===== src/rtl/pll_lock_reset_seq.sv =====
// pll_lock_reset_seq: PLL RST driver, LOCKED synchroniser and stable-lock system reset release.
// Define PLL_LOSS_CNT_EN to add the saturating lock-loss counter output loss_cnt.
module pll_lock_reset_seq #(
    parameter int SYNC_STAGES    = 2,
    parameter int PLL_RST_CYCLES = 16,
    parameter int LOCK_TIMEOUT   = 65536,
    parameter int STABLE_CYCLES  = 1024,
    parameter int CNT_W          = 17
) (
    input  logic       clk,
    input  logic       cpu_reset_n,
    input  logic       pll_locked,
    output logic       pll_rst,
    output logic       locked_sync,
    output logic       sys_rst_n,
    output logic       ready
`ifdef PLL_LOSS_CNT_EN
    ,
    output logic [7:0] loss_cnt
`endif
);

    typedef enum logic [1:0] {
        PLLRST,
        WAIT_LOCK,
        STABLE,
        RUN
    } state_t;

    localparam longint CNT_RANGE = longint'(1) << CNT_W;
    localparam logic [CNT_W-1:0] RST_LAST = CNT_W'(PLL_RST_CYCLES - 1);
    localparam logic [CNT_W-1:0] TMO_LAST = CNT_W'(LOCK_TIMEOUT - 1);
    localparam logic [CNT_W-1:0] STB_LAST = CNT_W'(STABLE_CYCLES - 1);
    localparam logic [CNT_W-1:0] CNT_ONE  = CNT_W'(1);

    if (SYNC_STAGES < 2) begin : g_bad_sync
        $error("SYNC_STAGES must be at least 2");
    end
    if (PLL_RST_CYCLES < 1 || LOCK_TIMEOUT < 2 || STABLE_CYCLES < 1) begin : g_bad_min
        $error("cycle parameters below their minimum");
    end
    if (PLL_RST_CYCLES > CNT_RANGE || LOCK_TIMEOUT > CNT_RANGE
        || STABLE_CYCLES > CNT_RANGE) begin : g_bad_cnt_w
        $error("CNT_W too narrow for cycle parameters");
    end

    logic [1:0]             rst_sync_q;
    logic [SYNC_STAGES-1:0] lsync_q;
    state_t                 state_q, state_d;
    logic [CNT_W-1:0]       cnt_q, cnt_d;
    logic                   pll_rst_q;
    logic                   sys_rst_n_q;
    logic                   ready_q;
    logic                   run_en;

    assign run_en      = rst_sync_q[1];
    assign locked_sync = lsync_q[SYNC_STAGES-1];
    assign pll_rst     = pll_rst_q;
    assign sys_rst_n   = sys_rst_n_q;
    assign ready       = ready_q;

    // Release of cpu_reset_n is re-timed so the FSM leaves reset cleanly.
    always_ff @(posedge clk or negedge cpu_reset_n) begin
        if (!cpu_reset_n) begin
            rst_sync_q <= '0;
            lsync_q    <= '0;
        end else begin
            rst_sync_q <= {rst_sync_q[0], 1'b1};
            lsync_q    <= {lsync_q[SYNC_STAGES-2:0], pll_locked};
        end
    end

    always_comb begin
        state_d = state_q;
        cnt_d   = cnt_q;
        if (run_en) begin
            unique case (state_q)
                PLLRST: begin
                    if (cnt_q == RST_LAST) begin
                        state_d = WAIT_LOCK;
                        cnt_d   = '0;
                    end else begin
                        cnt_d = cnt_q + CNT_ONE;
                    end
                end
                WAIT_LOCK: begin
                    if (locked_sync) begin
                        state_d = STABLE;
                        cnt_d   = '0;
                    end else if (cnt_q == TMO_LAST) begin
                        state_d = PLLRST;
                        cnt_d   = '0;
                    end else begin
                        cnt_d = cnt_q + CNT_ONE;
                    end
                end
                STABLE: begin
                    // A lock glitch restarts the wait without pulsing RST.
                    if (!locked_sync) begin
                        state_d = WAIT_LOCK;
                        cnt_d   = '0;
                    end else if (cnt_q == STB_LAST) begin
                        state_d = RUN;
                        cnt_d   = '0;
                    end else begin
                        cnt_d = cnt_q + CNT_ONE;
                    end
                end
                RUN: begin
                    cnt_d = '0;
                    if (!locked_sync) begin
                        state_d = PLLRST;
                    end
                end
                default: begin
                    state_d = PLLRST;
                    cnt_d   = '0;
                end
            endcase
        end
    end

    always_ff @(posedge clk or negedge cpu_reset_n) begin
        if (!cpu_reset_n) begin
            state_q     <= PLLRST;
            cnt_q       <= '0;
            pll_rst_q   <= 1'b1;
            sys_rst_n_q <= 1'b0;
            ready_q     <= 1'b0;
        end else begin
            state_q     <= state_d;
            cnt_q       <= cnt_d;
            pll_rst_q   <= (state_d == PLLRST);
            sys_rst_n_q <= (state_d == RUN);
            ready_q     <= (state_d == RUN);
        end
    end

`ifdef PLL_LOSS_CNT_EN
    logic [7:0] loss_q;
    logic       loss_ev;

    // PLLRST is only re-entered on lock loss or lock timeout.
    assign loss_ev  = (state_d == PLLRST) && (state_q != PLLRST);
    assign loss_cnt = loss_q;

    always_ff @(posedge clk or negedge cpu_reset_n) begin
        if (!cpu_reset_n) begin
            loss_q <= '0;
        end else if (loss_ev && (loss_q != 8'hFF)) begin
            loss_q <= loss_q + 8'd1;
        end
    end
`endif

endmodule

===== config.mk =====
export PLATFORM = ihp-sg13g2
export DESIGN_NAME = pll_lock_reset_seq
export DESIGN_NICKNAME = d
export VERILOG_FILES = /design/src/rtl/pll_lock_reset_seq.sv
export SDC_FILE = /design/constraint.sdc
export NUM_CORES = 1
export LEC_CHECK = 0
export BUFFER_PORTS_ARGS = -buffer_cell sg13g2_buf_2
export CAP_MARGIN = 10
export CELL_PAD_IN_SITES_DETAIL_PLACEMENT = 1
export CELL_PAD_IN_SITES_GLOBAL_PLACEMENT = 1
export CORE_ASPECT_RATIO = 0.8
export CORE_UTILIZATION = 40
export CTS_CLUSTER_DIAMETER = 100
export DETAILED_ROUTE_END_ITERATION = 7
export GPL_TIMING_DRIVEN = 1
export PLACE_DENSITY_LB_ADDON = 0.08
export SLEW_MARGIN = 20
export SYNTH_ARGS = -nofsm -noshare
export SYNTH_HDL_FRONTEND = slang
export SYNTH_SLANG_ARGS = --single-unit
export TNS_END_PERCENT = 5

===== constraint.sdc =====
create_clock -name clk -period 2.59 [get_ports clk]
set_input_delay 0.518 -clock clk [delete_from_list [all_inputs] [get_ports clk]]
set_output_delay 0.518 -clock clk [all_outputs]
set_load 0.05 [all_outputs]

==> results of run 1 <==
Yosys cell counts, types with 2 or more instances:
library cell  count
dfrbpq_1         25
o21ai_1          24
a21oi_1          13
nand2_1          13
nand3_1          11
inv_1            10
nand4_1           9
a21o_1            6
buf_1             6
nor3_1            6
nor4_1            6
and2_1            4
nand2b_1          4
nand3b_1          3
nor2_1            3
a22oi_1           2
and3_1            2
and4_1            2
buf_2             2
mux2_1            2
nor2b_1           2
or4_1             2
logic make-up (layout without fill, tap and decap cells):
| kind of cell | after synthesis | count (layout) | share of synthesized area |
|---|---|---|---|
| DFF | 25 | 25 | 0.480 |
| muxes | 2 | 2 | 0.0142 |
| AOI/OAI and AO/OA | 45 | 45 | 0.170 |
| xor gates and xnor gates | 1 | 1 | 0.00569 |
| and+or+nand+nor | 71 | 71 | 0.276 |
| other | 1 | 1 | 0.00285 |
| buffers and inverters | 19 | 36 | 0.0512 |
final cells by class:
| class | instances | area [µm²] |
|---|---|---|
| fillers | 436 | 3340 |
| clock inverters | 3 | 16.3 |
| inverters | 10 | 54.4 |
| multi-input cells | 119 | 1190 |
| tie cells | 1 | 7.26 |
| flip-flops and latches | 25 | 1220 |
| clock buffers | 5 | 72.6 |
| repair buffers | 18 | 142 |
through the flow:
step	cells	hold slack, ps	utilization	total power, mW	setup slack (ps)
6_report	181	197	0.448	1.03	1330
5_1_grt	181	205	0.448	1.08	1230
4_1_cts	181	198	0.448	1.03	1340
2_1_floorplan	164	184	-	0.808	1410
3_5_place_dp	173	185	0.433	0.877	1350
3_3_place_gp	173	184	0.433	0.867	1360
how the worst min path moves through the flow:
stage             startpoint       endpoint  slack (ps)  cells past startpoint
5_1_grt        rst_sync_q[0]  rst_sync_q[1]         210                      0
3_5_place_dp      lsync_q[0]     lsync_q[1]         180                      0
3_3_place_gp      lsync_q[0]     lsync_q[1]         180                      0
2_1_floorplan     lsync_q[0]     lsync_q[1]         180                      0
4_1_cts           lsync_q[0]     lsync_q[1]         200                      0
6_report       rst_sync_q[0]  rst_sync_q[1]         200                      0
power by group:
part / internal, mW / total [mW] / switching [mW]
clock: 0.0749 / 0.159 / 0.0842
combinational: 0.0857 / 0.233 / 0.147
sequential: 0.597 / 0.636 / 0.0389
total: 0.757 / 1.03 / 0.271
sequential cells by signal, summed over array words and instances, names as in the netlist:
register,cells
cnt_q,17
lsync_q,2
rst_sync_q,2
state_q,2
pll_rst,1
ready,1
worst max-delay path, cell delays in order (launching register included):
cell and delay (ps):
dfrbpq_1 260, and4_1 210, buf_1 170, nand4_1 240, nor4_1 170, nand2b_1 100
metal layers:
metal   track usage  part of all wire  vias up
Metal1            -                 -      641
Metal3       0.0851              0.46       22
Metal2        0.129              0.53      585
Metal4            0             0.014        0
Metal5            0                 0        -
==> impl_metrics.toml, run 1 <==
[floorplan]
ioPinCount = 7
nWellTaps = 0
die_w_um = 124
die_area_um2 = 13200
die_h_um = 106
floorplan.initialDensity = 0.422
num_rows = 18
coreArea_um2 = 6040

[grt]
grt.overflow.total = 0
grt_pass1_vias = 1317
antenna_found_initial = 0
grt_max_degree = 9
grt_pass1_wl_mm = 7.80
grt.total_usage = 0.0519

[route]
vias = 1248
wl_per_cell_um = 26.0
drcViolationCount = 0
drtIter0Drc = 87
drt-total-wl_mm = 4.71
drtPass1Iterations = 4
ant_nets = 0
wl_metal2_mm = 2.49
wl_metal3_mm = 2.16
viasPerCell = 6.90
dr_wl_metal4_um = 66

[pwr]
max-vdd-ir-drop_mv = 3.56
static-leakage-power_nw = 199
p_per_area_nw_per_um2 = 380

[timing]
finalSetupViolations = 0
drv_fanout = 0
hold_viol = 0
period_share = 0.487
tightestPinTransition_ps = 395
relSlewSlack = 0.842
fin_tns_setup_ps = 0
rsz0062_at_grt = "false"
slew_violations = 0
max_freq_mhz = 793
skew_ps = 6.60
fin_crit_ps = 1260

[cts]
clkTransAtPathRegs_ps = 50
htreeDepth = 2
clock_sinks = 25
cts_resized = 0
cts_buffers = 5
clk_latency_ps = 190
post-cts-setup-buffers = 0
cts_buffer_depth = 2
hold_buffers = 0
cts-root-buf = "buf_4"
cts_tree = "done"

[final_layout]
finalNetCount = 183
antenna_cells = 0
layout-drive-gt1-share = 0.0773
syn_to_final_growth_pct = 6.05
layout_common_cells = "dfrbpq_1, o21ai_1, a21oi_1, inv_1, nand2_1"
fin_area_um2 = 2710
final_common_cell = "dfrbpq_1"

[logic_synthesis]
ys_seq_area_frac = 0.480
syn_area_um2 = 2550
syn-num-nets = 167
synth_cells = 164
ys_ff_latch = 25
synth_ff_type = "dfrbpq_1"
ys_warn_count = 1
synthTopCellsByArea = "dfrbpq_1, o21ai_1, a21oi_1"
ys_types = 29
synth_top_area_frac = 0.480
syn_area_per_cell_um2 = 15.6
yosys.area.top_type = "dfrbpq_1"

[worst_setup_path]
required_ps = 2660
start_kind = "flop"
endpoint = "cnt_q[9]"
arrival_ps = 1330
cp-startpoint = "cnt_q[0]"
path_max_fanout = 8
r2r_slack_ps = 1330
rr_startpoint = "cnt_q[0]"
cp-end-kind = "flop"
critPathKind = "reg2reg"
r2r_cells = 5
r2r-end = "cnt_q[9]"

[placement]
place_area_um2 = 2620
hpwl_mm = 3.59
gp_congestion = 0.454
io_buffers = 6

[flow_run]
cap_viol_max_count = 0

[hold_path]
hold_class = "reg2reg"

[outcome]
status = "finished clean"
Power figures use the tool's default switching activity.
==> run 2: changes to the inputs <==
==> constraint.sdc (replaced) <==
create_clock -name clk -period 1.3 [get_ports clk]
set_input_delay 0.26 -clock clk [delete_from_list [all_inputs] [get_ports clk]]
set_output_delay 0.26 -clock clk [all_outputs]
set_load 0.05 [all_outputs]
==> impl_metrics.toml, run 2 (same netlist as run 1, synthesis figures left out) <==
[final_layout]
layout-drive-gt1-share = 0.0798
syn_to_final_growth_pct = 8.11
final_common_cell = "dfrbpq_1"
layout_common_cells = "dfrbpq_1, o21ai_1, buf_1"
largest_register = "cnt_q"
antenna_cells = 0
final_util = 0.456
final_cell_count_no_fill = 188
finalNetCount = 190
fillers = 441
largest_register_ffs = 17
fin_area_um2 = 2760

[cts]
cts_buffers = 5
clkTransAtPathRegs_ps = 50
hold_buffers = 0
cts-root-buf = "buf_4"
htreeDepth = 2
cts_buffer_depth = 2
clock_sinks = 25
clk_latency_ps = 190
cts_resized = 0
post-cts-setup-buffers = 0
cts_tree = "done"

[flow_run]
cap_viol_max_count = 0

[pwr]
static-leakage-power_nw = 194
total_power_mw = 2.06
max-vdd-ir-drop_mv = 6.36
p_per_area_nw_per_um2 = 748

[floorplan]
die_h_um = 106
ioPinCount = 7
nWellTaps = 0
floorplan.initialDensity = 0.422
die_w_um = 124
num_rows = 18
coreArea_um2 = 6040
die_area_um2 = 13200

[placement]
hpwl_mm = 3.74
dp.cells = 180
gp_congestion = 0.455
io_buffers = 6
place_area_um2 = 2670

[route]
drtIter0Drc = 63
ant_nets = 0
drcViolationCount = 0
viasPerCell = 6.56
wl_per_cell_um = 26.1
vias = 1233
drt-total-wl_mm = 4.92
drtPass1Iterations = 4

[grt]
grt.overflow.total = 0
grt_pass1_vias = 1320
antenna_found_initial = 0
grt_pass1_wl_mm = 8.14
grt_max_degree = 9
grt.total_usage = 0.0548

[timing]
fin_tns_setup_ps = 0
tightestPinTransition_ps = 347
drv_fanout = 0
slew_violations = 0
hold_viol = 0
relSlewSlack = 0.862
skew_ps = 7.44
fin_crit_ps = 1180
finalSetupViolations = 0
period_share = 0.906
rsz0062_at_grt = "false"
max_freq_mhz = 849

[worst_setup_path]
start_kind = "flop"
arrival_ps = 1230
critPathKind = "reg2reg"
path_max_fanout = 7
cp-end-kind = "flop"
required_ps = 1360
r2r_cells = 4

[hold_path]
holdPathStages = 1
hold_class = "in2reg"

[outcome]
status = "finished clean"
==> run 2: worst max-delay path, stage by stage (launching register included) <==
cell      delay, ps
dfrbpq_1        250
nand4_1         270
nor3_2          220
nand4_1         170
a21oi_1         130
==> run 2: worst paths after layout <==
check,start,to,slack [ps]
worst min-delay path,pll_locked,lsync_q[0],160
min in group asynchronous,cpu_reset_n,cnt_q[7],300
worst max register to register,cnt_q[6],ready,120
max in group asynchronous,cpu_reset_n,cnt_q[15],700
worst min register to register,lsync_q[0],lsync_q[1],200
worst max-delay path,cnt_q[6],ready,120
==> run 2: through the flow <==
step,worst slack [ps],hold WS [ps]
after floorplan,117,184
after global placement,185,184
after detailed placement,156,185
after CTS,130,150
after global routing,21.5,142
final,123,158
==> run 2: area by class of cell <==
type	instances	area [µm²]	area share
clock buffer	5	72.6	0.0263
clock inverter	3	16.3	0.00592
inverter	10	54.4	0.0197
multi-input combinational	119	1190	0.431
sequential	25	1220	0.444
tie	1	7.26	0.00263
timing repair buffer	25	194	0.0704
==> run 2: where the power goes <==
group          total [mW]  switching [mW]  internal [mW]
clock network       0.313           0.164          0.149
registers            1.27          0.0808           1.19
logic               0.480           0.298          0.183
==> run 2: per-layer routing <==
| metal | track usage | vias to the layer above | wire [µm] |
|---|---|---|---|
| Metal5 | 0 | - | 0 |
| Metal4 | 0 | 0 | 36 |
| Metal3 | 0.0854 | 12 | 2280 |
| Metal2 | 0.143 | 566 | 2600 |
| Metal1 | - | 655 | - |
